**src/rtl/alu_muldiv_seq_pkg.sv**
```systemverilog
`default_nettype none
// ============================================================================
//  Module      : alu_muldiv_seq_pkg
//  Description : Shared types and constants for the multi-cycle mul/div
//                sequencer that drives an external single-cycle ALU.
//  Revision    : 1.0  initial release
// ============================================================================
package alu_muldiv_seq_pkg;

    // Sequencer state encoding
    typedef enum logic [1:0] {
        IDLE = 2'd0,
        MUL  = 2'd1,
        DIV  = 2'd2,
        DONE = 2'd3
    } state_t;

    // ALU opcode for the arithmetic add path (Op[2]=0 selects arithmetic)
    localparam logic [2:0] OP_ADD = 3'b000;

    // Operation select sampled with start
    localparam logic MD_MUL = 1'b0;
    localparam logic MD_DIV = 1'b1;

    // Iteration count equals the operand width
    localparam int         NITER    = 16;
    localparam logic [3:0] CNT_LAST = 4'(NITER - 1);

endpackage : alu_muldiv_seq_pkg
`default_nettype wire

```
**src/rtl/alu_muldiv_seq.sv**
```systemverilog
`default_nettype none
// ============================================================================
//  Module      : alu_muldiv_seq
//  Description : 16x16 unsigned shift-add multiply and 16/16 unsigned
//                restoring divide, one iteration per clock, borrowing an
//                external single-cycle ALU through its operand/control pins.
//  Revision    : 1.0  initial release
// ============================================================================
module alu_muldiv_seq
    import alu_muldiv_seq_pkg::*;
(
    input  logic        clk,
    input  logic        rst,
    input  logic        start_i,
    input  logic        op_i,
    input  logic [15:0] a_i,
    input  logic [15:0] b_i,
    output logic        busy_o,
    output logic        done_o,
    output logic        dz_o,
    output logic [15:0] result_hi_o,
    output logic [15:0] result_lo_o,
    output logic [15:0] alu_A_o,
    output logic [15:0] alu_B_o,
    output logic [2:0]  alu_Op_o,
    output logic        alu_Cin_o,
    output logic        alu_invA_o,
    output logic        alu_invB_o,
    output logic        alu_sign_o,
    input  logic [15:0] alu_Out_i,
    input  logic        alu_Ofl_i
);

    state_t      state_q;
    logic [15:0] acc_q;      // product high half (MUL) / partial remainder (DIV)
    logic [15:0] lo_q;       // multiplier shifting into product low half / quotient
    logic [15:0] opnd_q;     // multiplicand (MUL) / divisor (DIV)
    logic [3:0]  cnt_q;
    logic        busy_q;
    logic        done_q;
    logic        dz_q;
    logic [15:0] res_hi_q;
    logic [15:0] res_lo_q;

    logic [15:0] acc_d;
    logic [15:0] lo_d;
    logic [15:0] div_sh;
    logic        div_take;

    // ALU pin drive and next value of the working registers for this iteration
    always_comb begin
        alu_A_o    = 16'h0000;
        alu_B_o    = 16'h0000;
        alu_Cin_o  = 1'b0;
        alu_invB_o = 1'b0;
        acc_d      = acc_q;
        lo_d       = lo_q;
        div_sh     = {acc_q[14:0], lo_q[15]};
        div_take   = 1'b0;
        case (state_q)
            MUL: begin
                alu_A_o = acc_q;
                alu_B_o = opnd_q;
                // Conditional add of the multiplicand, then shift the 33-bit
                // {carry, hi, lo} right by one; the carry lands in hi[15].
                if (lo_q[0]) begin
                    {acc_d, lo_d} = {alu_Ofl_i, alu_Out_i, lo_q[15:1]};
                end else begin
                    {acc_d, lo_d} = {1'b0, acc_q, lo_q[15:1]};
                end
            end
            DIV: begin
                // A + ~B + 1 = A - B; carry-out set means no borrow.
                alu_A_o    = div_sh;
                alu_B_o    = opnd_q;
                alu_invB_o = 1'b1;
                alu_Cin_o  = 1'b1;
                // A shifted-out remainder MSB means the 17-bit value exceeds
                // any 16-bit divisor, so subtraction always succeeds.
                div_take   = alu_Ofl_i | acc_q[15];
                acc_d      = div_take ? alu_Out_i : div_sh;
                lo_d       = {lo_q[14:0], div_take};
            end
            default: ;
        endcase
    end

    // Sequencer FSM with registered handshake outputs and result registers
    always_ff @(posedge clk or posedge rst) begin
        if (rst) begin
            state_q  <= IDLE;
            acc_q    <= 16'h0000;
            lo_q     <= 16'h0000;
            opnd_q   <= 16'h0000;
            cnt_q    <= 4'd0;
            busy_q   <= 1'b0;
            done_q   <= 1'b0;
            dz_q     <= 1'b0;
            res_hi_q <= 16'h0000;
            res_lo_q <= 16'h0000;
        end else begin
            case (state_q)
                IDLE: begin
                    done_q <= 1'b0;
                    if (start_i) begin
                        cnt_q <= 4'd0;
                        acc_q <= 16'h0000;
                        if (op_i == MD_MUL) begin
                            opnd_q  <= a_i;
                            lo_q    <= b_i;
                            busy_q  <= 1'b1;
                            state_q <= MUL;
                        end else if (b_i != 16'h0000) begin
                            opnd_q  <= b_i;
                            lo_q    <= a_i;
                            busy_q  <= 1'b1;
                            state_q <= DIV;
                        end else begin
                            // Divide by zero: all-ones quotient, dividend as remainder
                            res_hi_q <= a_i;
                            res_lo_q <= 16'hFFFF;
                            dz_q     <= 1'b1;
                            done_q   <= 1'b1;
                            state_q  <= DONE;
                        end
                    end
                end
                MUL, DIV: begin
                    acc_q <= acc_d;
                    lo_q  <= lo_d;
                    cnt_q <= cnt_q + 4'd1;
                    if (cnt_q == CNT_LAST) begin
                        res_hi_q <= acc_d;
                        res_lo_q <= lo_d;
                        dz_q     <= 1'b0;
                        busy_q   <= 1'b0;
                        done_q   <= 1'b1;
                        state_q  <= DONE;
                    end
                end
                DONE: begin
                    done_q  <= 1'b0;
                    state_q <= IDLE;
                end
                default: begin
                    busy_q  <= 1'b0;
                    done_q  <= 1'b0;
                    state_q <= IDLE;
                end
            endcase
        end
    end

    assign busy_o      = busy_q;
    assign done_o      = done_q;
    assign dz_o        = dz_q;
    assign result_hi_o = res_hi_q;
    assign result_lo_o = res_lo_q;
    assign alu_Op_o    = OP_ADD;
    assign alu_invA_o  = 1'b0;
    assign alu_sign_o  = 1'b0;

endmodule : alu_muldiv_seq
`default_nettype wire
```
**config.mk**
```make
export PLATFORM = asap7
export DESIGN_NAME = alu_muldiv_seq
export DESIGN_NICKNAME = d
export VERILOG_FILES = /design/src/rtl/alu_muldiv_seq_pkg.sv /design/src/rtl/alu_muldiv_seq.sv
export SDC_FILE = /design/constraint.sdc
export NUM_CORES = 1
export LEC_CHECK = 0
export BUFFER_PORTS_ARGS = -buffer_cell BUFx2_ASAP7_75t_R
export CAP_MARGIN = 20
export CORE_ASPECT_RATIO = 1.2
export CORE_MARGIN = 1.2
export CORE_UTILIZATION = 25
export CORNER = WC
export DETAILED_ROUTE_END_ITERATION = 8
export PLACE_DENSITY = 0.5
export SLEW_MARGIN = 10
export SYNTH_ARGS = -nofsm -noshare
export SYNTH_HDL_FRONTEND = slang
export SYNTH_SLANG_ARGS = --single-unit
```
**constraint.sdc**
```tcl
# times in ps, capacitances in fF
create_clock -name clk -period 765 [get_ports clk]
set_clock_uncertainty 15 [all_clocks]
set_input_delay 153 -clock clk [delete_from_list [all_inputs] [get_ports clk]]
set_output_delay 153 -clock clk [all_outputs]
set_load 0.5 [all_outputs]
```
==> results of run 1 <==
registers in the layout, indices dropped and copies added, names as in the netlist:
register	count
result_hi_o	16
cnt_q	4
acc_q	16
dz_o	1
lo_q	16
result_lo_o	16
done_o	1
busy_o	1
opnd_q	16
state_q	2
worst max-delay path: cells and delay by family (launching register included):
kind | cells | cell delay [ps]
buf+inv | 3 | 180
simple gates | 1 | 32
compound gates | 1 | 46
flops | 1 | 135
placed cells by master, fill, tap and decap left out, types with 2 or more instances in the layout:
master / n
OR4x1: 3
AND2x2: 10
AND5x1: 12
NAND2x2: 2
OAI21x1: 17
AO32x1: 15
INVx2: 2
AO21x1: 44
BUFx4: 9
NOR2x1: 18
BUFx2: 135
AO22x1: 17
TIELOx1: 5
INVx5: 4
OA21x2: 24
AOI21x1: 45
OR2x2: 4
OA211x2: 47
OA22x2: 17
OR3x1: 15
DFFASRHQNx1: 89
INVx1: 84
AND3x1: 3
AOI22x1: 18
INVx4: 2
TIEHIx1: 89
AO221x1: 3
NAND2x1: 75
OA31x2: 2
metal layers:
metal	up-vias	global-route usage (%)	routed length [µm]
M7	-	0	0
M1	2487	-	-
M5	0	2.57	122
M6	0	0	0
M2	3866	15.5	980
M4	92	2.21	191
M3	329	13.5	1190
power by group through the flow:
stage	Sequential, mW	Combinational (mW)	Clock (mW)
after floorplan	0.216	0.346	0
after global placement	0.228	0.421	0
after detailed placement	0.227	0.423	0
after CTS	0.224	0.424	0.0680
after global routing	0.228	0.446	0.0716
final	0.224	0.419	0.0665
per-stage QoR:
stage	cell area [µm²]	util, %	setup slack [ps]	total power, mW
floorplan	89.3	-	183	0.562
CTS	101	30.0	94.8	0.716
detailed placement	99.0	29.5	143	0.650
global placement	99.0	29.5	147	0.649
global route	101	30.0	69.3	0.746
finish	101	30.0	100	0.710
final timing paths:
| kind | startpoint | endpoint | slack [ps] | cells after the start |
|---|---|---|---|---|
| setup / recovery | state_q[1] | alu_A_o[0] | 100 | 5 |
| hold / removal | result_lo_o[8] | result_lo_o[8] | 69 | 1 |
| setup reg to reg | state_q[1] | result_hi_o[1] | 143 | 6 |
| hold reg to reg | result_lo_o[8] | result_lo_o[8] | 69 | 1 |
| max in group asynchronous | rst | acc_q[7] | 475 | 3 |
| min in group asynchronous | rst | result_lo_o[8] | 80 | 2 |
logic make-up after synthesis:
| family | Yosys count | synth area share [%] |
|---|---|---|
| flip-flops | 89 | 39.6 |
| other | 2 | 0.103 |
| AO/OA/AOI/OAI | 251 | 34.3 |
| AND/OR/NAND/NOR | 146 | 15.8 |
| buffers and inverters | 147 | 10.0 |
| XOR/XNOR | 1 | 0.188 |
cells in the mapped netlist (2+ instances only):
master | count | area (µm²)
DFFASRHQNx1 | 89 | 33.7
INVx1 | 86 | 3.76
NAND2x1 | 75 | 6.56
BUFx2 | 52 | 3.79
OA211x2 | 47 | 5.48
AOI21x1 | 45 | 5.25
AO21x1 | 44 | 3.85
OA21x2 | 24 | 2.45
AOI22x1 | 18 | 2.62
NOR2x1 | 18 | 1.57
AO22x1 | 17 | 2.23
OA22x2 | 17 | 2.48
OAI21x1 | 17 | 1.98
AO32x1 | 15 | 1.75
OR3x1 | 15 | 1.31
AND5x1 | 12 | 1.40
AND2x2 | 10 | 0.875
BUFx3 | 5 | 0.437
OR2x2 | 4 | 0.350
AND3x1 | 3 | 0.262
AO221x1 | 3 | 0.437
OR4x1 | 3 | 0.306
NAND2x2 | 2 | 0.292
OA31x2 | 2 | 0.437
layout make-up:
| type | instances | area [µm²] |
|---|---|---|
| Fill cell | 1675 | 235 |
| Sequential cell | 89 | 33.7 |
| Inverter | 88 | 3.95 |
| Tap cell | 148 | 4.32 |
| Clock buffer | 10 | 1.12 |
| Clock inverter | 6 | 0.612 |
| Timing Repair Buffer | 136 | 9.96 |
| Tie cell | 94 | 4.11 |
| Multi-Input combinational cell | 398 | 42.9 |
==> out/metrics.yaml, run 1 <==
status:
  status: "complete, no violations"
clocking:
  insertion_delay_ps: 99
  cts-resized-gates: 0
  clock-sinks: 89
  cts_hold_buf: 0
  h-tree-depth: 3
  cts_tree: "done"
  post-cts-setup-buffer-count: 0
  cts_buffers: 9
  cts_root_buf: "BUFx4"
  clk_pin_slew_worst_paths_ps: 45
  cts_buffer_depth: 2
detailed_routing:
  drc: 0
  dr_total_vias: 6774
  wl_mm: 2.48
  antenna_left: 0
  via_per_inst: 6.99
  drtPass1Iterations: 4
  wire_per_inst_um: 2.56
  drt_iter0_markers: 226
placement:
  io_buffers: 121
  dpl.hpwl_mm: 1.89
  gp_congestion: 0.595
  place_inst: 953
timing:
  fin_hold_ws_ps: 68.5
  max_freq_mhz: 1500
  min_period_ps: 665
  finalHoldViolCount: 0
  maxSlewViolCount: 0
  tns_ps: 0
  rsz0062_at_grt: "false"
  setup_viol: 0
  maxSlewHeadroom_pct: 16.4
  worst_pin_slew_ps: 267
  period_share_pct: 86.9
flow_run:
  maxCapViolations: 0
floorplan:
  num_io_pins: 127
  die_x_um: 19.3
  die_h_um: 22.6
  core_um2: 336
  initial_core_util_pct: 25.4
  dieArea_um2: 436
  row_count: 74
critical_path:
  cp_cell_sequence: "INVx1 > NAND2x1 > BUFx2 > OAI22x1 > BUFx2"
  cp.required_ps: 597
  start_kind: "flip-flop"
  crit_arrival_ps: 497
  slowest_delay_ps: 135
  critPathSlowestCell: "DFFASRHQNx1"
  cp-end-kind: "primary output"
  cpMostUsedCell: "BUFx2"
  criticalPathCategory: "flip-flop to primary output"
  crit_fanout: 30
min_path:
  hold_path.class: "flip-flop to flip-flop"
yosys:
  synthArstFlopShare_pct: 100
  syn_inst: 636
  avgSynthCellArea_um2: 0.134
  ys_ff_latch: 89
  ys.flop_type: "DFFASRHQNx1"
  synthDistinctLibCells: 37
  yosysWarnings: 1
  synth-seq-area-share_pct: 39.6
  netlist_area_um2: 85.3
power_and_ir_drop:
  p_sw_mw: 0.311
  p_seq_share_pct: 31.5
  clkPwrFrac_pct: 9.4
  sw_frac_of_total_pct: 43.8
  p_leak_nw: 884
  ir_drop_uv: 2060
  combPwrFrac_pct: 59.1
  intPower_mw: 0.398
  p_per_area_nw_per_um2: 7040
global_routing:
  grt.total_usage_pct: 6.90
  grt_max_degree: 58
  grt_pass1_vias: 6295
  grt_overflow: 0
  grt_pass1_wl_mm: 3.68
layout:
  fin_nets: 869
  final_cells: 969
  diodes: 0
  syn2layout_area_growth_pct: 18.1
  post_route_cells_drive_above_1_share_pct: 32.2
Power figures use the tool's default switching activity.
==> run 2: changes to the inputs <==
--- a/config.mk
+++ b/config.mk
@@ -9,10 +9,10 @@
 export CAP_MARGIN = 20
 export CORE_ASPECT_RATIO = 1.2
 export CORE_MARGIN = 1.2
-export CORE_UTILIZATION = 25
+export CORE_UTILIZATION = 35
 export CORNER = WC
 export DETAILED_ROUTE_END_ITERATION = 8
-export PLACE_DENSITY = 0.5
+export PLACE_DENSITY = 0.62
 export SLEW_MARGIN = 10
 export SYNTH_ARGS = -nofsm -noshare
 export SYNTH_HDL_FRONTEND = slang
==> out/metrics.yaml, run 2 (synthesis results as in run 1) <==
timing:
  rsz0062_at_grt: "false"
  tns_ps: 0  # unchanged
  max_freq_mhz: 1510  # +0.28%
  finalHoldViolCount: 0  # unchanged
  period_share_pct: 86.7  # -0.24 points
  maxSlewViolCount: 0  # unchanged
  setup_viol: 0  # unchanged
  worst_pin_slew_ps: 262  # -4.96 ps
  min_period_ps: 663  # -1.84 ps
  maxSlewHeadroom_pct: 18.0  # +1.6 points
  fin_hold_ws_ps: 41.1  # -27.5 ps
clocking:
  cts_buffer_depth: 2  # unchanged
  cts-resized-gates: 0  # unchanged
  clk_pin_slew_worst_paths_ps: 44  # about the same
  post-cts-setup-buffer-count: 0  # unchanged
  cts_tree: "done"
  clock-sinks: 89  # unchanged
  cts_hold_buf: 0  # unchanged
  cts_root_buf: "BUFx4"
  cts_buffers: 9  # unchanged
  h-tree-depth: 3  # unchanged
  insertion_delay_ps: 98  # about the same
global_routing:
  grt_pass1_wl_mm: 3.34  # -9.2%
  grt_use_m4_pct: 2.16  # -0.049 points
  grt.total_usage_pct: 8.16  # +1.3 points
  grt_pass1_vias: 5985  # -4.9%
  use_m2_pct: 17.8  # +2.3 points
  grt_use_m3_pct: 16.4  # +2.8 points
  grt_max_degree: 70  # +21%
  grt_busiest_layer: "M2"
  grt_overflow: 0  # unchanged
layout:
  post_route_cells_drive_above_1_share_pct: 31.9  # -0.25 points
  fin_nets: 866  # -0.35%
  syn2layout_area_growth_pct: 17.8
  diodes: 0  # unchanged
  layout_commonest_cell: "BUFx2"
  fin_util_pct: 42.3  # +12 points
  mostFrequentLayoutCells: "BUFx2 (130), DFFASRHQNx1 (89), TIEHIx1 (89), INVx1 (84), NAND2x1 (75)"
critical_path:
  start_kind: "flip-flop"
  r2r_start: "state_q[1]"
  crit_arrival_ps: 495  # -2 ps
  criticalPathCategory: "flip-flop to primary output"
  worst_r2r_path_depth: 6  # unchanged
  cp.required_ps: 597  # about the same
  cp-end-kind: "primary output"
  worst-r2r-setup-slack_ps: 171  # +28 ps
  timing.rr.end: "result_hi_o[15]"
  crit_fanout: 30  # unchanged
floorplan:
  dieArea_um2: 325  # -26%
  row_count: 62  # -16%
  num_io_pins: 127  # unchanged
  core_um2: 238  # -29%
  die_h_um: 19.5  # -14%
  die_x_um: 16.6  # -14%
  initial_core_util_pct: 35.9  # +10 points
min_path:
  hold_path.class: "input pin to asynchronous set/reset pin"
detailed_routing:
  drc: 0  # unchanged
  wire_per_inst_um: 2.36  # -7.9%
  drt_iter0_markers: 210  # -7.1%
  antenna_left: 0  # unchanged
  drtPass1Iterations: 4  # unchanged
  wl_mm: 2.22  # -10%
  dr_total_vias: 6737  # -0.55%
  via_per_inst: 7.15  # +2.3%
power_and_ir_drop:
  p_per_area_nw_per_um2: 7050  # about the same
  p_leak_nw: 895  # +1.3%
  ir_drop_uv: 2070  # +0.63%
flow_run:
  maxCapViolations: 0  # unchanged
status:
  status: "complete, no violations"
placement:
  gp_congestion: 0.581  # -2.3%
  dpl.hpwl_mm: 1.64  # -13%
  io_buffers: 121  # unchanged
[run 2: cell count changes in the layout (fill, tap and decap cells not counted), sizes merged]
cell,delta
INV,-2
BUF,-1
[run 2: how the worst max path moves through the flow]
stage                     depth (start not counted)        from    endpoint  slack (ps)
after detailed placement                          6      b_i[7]     lo_q[3]         156
after global placement                            6      b_i[7]     lo_q[9]         160
after global routing                              5  state_q[1]  alu_A_o[0]          78
final                                             5  state_q[1]  alu_A_o[0]         102
after floorplan                                   1         rst    acc_q[0]         183
after CTS                                         5  state_q[1]  alu_A_o[0]         102
[run 2: layer usage]
metal  routed length [µm]  up-vias
M7                      0        -
M6                      0        0
M5                    121        0
M4                    196      102
M3                   1110      427
M2                    801     3727
M1                      -     2481
[run 2: metrics by stage]
stage | total power, mW | cells | cell area (µm²) | setup slack (ps)
CTS | 0.711 | 940 | 99.8 | 102
floorplan | 0.562 | 728 | 89.3 | 183
detailed placement | 0.642 | 924 | 97.9 | 156
finish | 0.708 | 942 | 100 | 102
global route | 0.741 | 942 | 100 | 78.3
global placement | 0.640 | 924 | 97.9 | 160
[run 2: layout make-up]
class                   count  area, µm²
repair buffers            133       10.2
multi-input cells         398       42.9
clock buffers              12       1.50
tie cells                  94       4.11
inverters                  88       3.95
fillers                  1345        137
flip-flops and latches     89       33.7
clock inverters             4      0.394
well taps                 124       3.62
[run 2: power by group]
group	leakage (nW)	total (mW)	internal, mW	switching (mW)
Clock	33.4	0.0706	0.0311	0.0394
Combinational	632	0.411	0.196	0.215
Sequential	230	0.226	0.178	0.0483
Total	895	0.708	0.405	0.303
[run 2: worst max-delay path, stage by stage (launching register included)]
cell         delay [ps]
DFFASRHQNx1         134
INVx1                29
NAND2x1              31
BUFx2               111
OAI22x1              45
BUFx2                41
==> run 3: changes to the inputs <==
--- a/config.mk
+++ b/config.mk
@@ -12,6 +12,7 @@
 export CORE_UTILIZATION = 35
 export CORNER = WC
 export DETAILED_ROUTE_END_ITERATION = 8
+export MAX_ROUTING_LAYER = M5
 export PLACE_DENSITY = 0.62
 export SLEW_MARGIN = 10
 export SYNTH_ARGS = -nofsm -noshare
==> out/metrics.yaml, run 3 (synthesis results as in run 1) <==
placement:
  place_inst: 924  # unchanged
  gp_congestion: 0.645  # +11%
  post-place-ws_ps: 155  # -0.979 ps
  dpl.hpwl_mm: 1.65  # about the same
  io_buffers: 121  # unchanged
global_routing:
  grt_pass1_vias: 6005  # +0.33%
  grt_max_degree: 70  # unchanged
  grt_overflow: 0  # unchanged
  grt.total_usage_pct: 10.6  # +2.4 points
  grt_pass1_wl_mm: 3.34  # +0.15%
critical_path:
  r2r_start: "state_q[0]"
  crit_arrival_ps: 494  # about the same
  cp-end-kind: "primary output"
  worst-r2r-setup-slack_ps: 174  # +3 ps
  worst_r2r_path_depth: 5  # -1
  criticalPathCategory: "flip-flop to primary output"
  timing.rr.end: "lo_q[1]"
  crit_fanout: 30  # unchanged
  critPathSlowestCell: "DFFASRHQNx1"
  cp_cell_sequence: "INVx1 > NAND2x1 > BUFx2 > OAI22x1 > BUFx2"
  cpMostUsedCell: "BUFx2"
  slowest_delay_ps: 133  # -2 ps
  cp.required_ps: 597  # about the same
  start_kind: "flip-flop"
detailed_routing:
  m4_length_um: 162  # -17%
  dr_total_vias: 6676  # -0.91%
  drt_iter0_markers: 176  # -16%
  drtPass1Iterations: 3  # -1
  wl_mm: 2.22  # -0.18%
  wl_m3_mm: 1.10  # -0.45%
  drc: 0  # unchanged
  antenna_left: 0  # unchanged
  drt-m2-wl_um: 843  # +5.2%
  wire_per_inst_um: 2.36  # -0.18%
  via_per_inst: 7.09  # -0.91%
clocking:
  cts_hold_buf: 0  # unchanged
  post-cts-setup-buffer-count: 0  # unchanged
  clock-sinks: 89  # unchanged
  cts_buffers: 9  # unchanged
  cts_tree: "done"
  h-tree-depth: 3  # unchanged
  clk_pin_slew_worst_paths_ps: 44  # about the same
  cts-resized-gates: 0  # unchanged
  cts_root_buf: "BUFx4"
  cts_buffer_depth: 2  # unchanged
  insertion_delay_ps: 98  # about the same
timing:
  rsz0062_at_grt: "false"
  maxSlewViolCount: 0  # unchanged
  tns_ps: 0  # unchanged
  min_period_ps: 662  # -0.618 ps
  worst_slack_ps: 103  # +0.618 ps
  worst_pin_slew_ps: 269  # +6.45 ps
  setup_viol: 0  # unchanged
  maxSlewHeadroom_pct: 16.0  # -2.0 points
  period_share_pct: 86.6  # about the same
  max_freq_mhz: 1510  # about the same
  finalHoldViolCount: 0  # unchanged
  fin_hold_ws_ps: 41.6  # +0.521 ps
layout:
  mostFrequentLayoutCells: "BUFx2 (130), DFFASRHQNx1 (89), TIEHIx1 (89), INVx1 (84), NAND2x1 (75)"
  post_route_cells_drive_above_1_share_pct: 31.9  # unchanged
  final_cells: 942  # unchanged
  fin_nets: 866  # unchanged
  syn2layout_area_growth_pct: 17.6
  layout_commonest_cell: "BUFx2"
  diodes: 0  # unchanged
floorplan:
  die_h_um: 19.5  # unchanged
  dieArea_um2: 325  # unchanged
  num_io_pins: 127  # unchanged
  die_x_um: 16.6  # unchanged
  core_um2: 238  # unchanged
  initial_core_util_pct: 35.9  # unchanged
  row_count: 62  # unchanged
power_and_ir_drop:
  ir_drop_uv: 1830  # -11%
  p_per_area_nw_per_um2: 7020  # -0.39%
  p_leak_nw: 892  # -0.39%
min_path:
  hold_path.class: "input pin to asynchronous set/reset pin"
status:
  status: "complete, no violations"
flow_run:
  maxCapViolations: 0  # unchanged
run 3: cell types whose count changed in the layout (fill, tap and decap cells not counted), sizes merged:
cell / delta
INV: +1
BUF: -1
run 3: area by class of cell:
cell class | instances | area, µm²
tap | 124 | 3.62
timing repair buffer | 133 | 10.2
fill | 1323 | 137
multi-input combinational | 398 | 42.9
clock buffer | 11 | 1.30
sequential | 89 | 33.7
tie | 94 | 4.11
inverter | 88 | 3.95
clock inverter | 5 | 0.452
run 3: routing by layer:
| metal | share of wire, % | global-route usage, % |
|---|---|---|
| M7 | 0 | - |
| M6 | 0 | - |
| M5 | 5.1 | 3.33 |
| M4 | 7.3 | 1.85 |
| M3 | 50 | 16.4 |
| M2 | 38 | 18.0 |
run 3: worst max-delay path, delay by kind of cell, from the launching register on:
family,cells,cell delay [ps]
AO/OA/AOI/OAI,1,47
AND/OR/NAND/NOR,1,31
buffers and inverters,3,180
flip-flops,1,133
run 3: worst max path at each step:
stage / from / endpoint / slack [ps] / cells past startpoint
2_1_floorplan: rst / acc_q[0] / 183 / 1
3_3_place_gp: b_i[7] / lo_q[9] / 160 / 6
3_5_place_dp: b_i[7] / lo_q[3] / 155 / 6
4_1_cts: state_q[1] / alu_A_o[0] / 102 / 5
5_1_grt: state_q[1] / alu_A_o[0] / 79 / 5
6_report: state_q[1] / alu_A_o[0] / 103 / 5
run 3: power breakdown:
group          switching, mW  internal, mW
Combinational          0.215         0.196
Sequential            0.0486         0.178
Clock                 0.0386        0.0272
run 3: per-stage QoR:
step                total power [mW]  util, %  instance area, µm²
detailed placement             0.641     41.2                97.9
finish                         0.704     42.2                 100
global route                   0.736     42.2                 100
global placement               0.640     41.2                97.9
floorplan                      0.562        -                89.3
CTS                            0.706     41.9                99.7
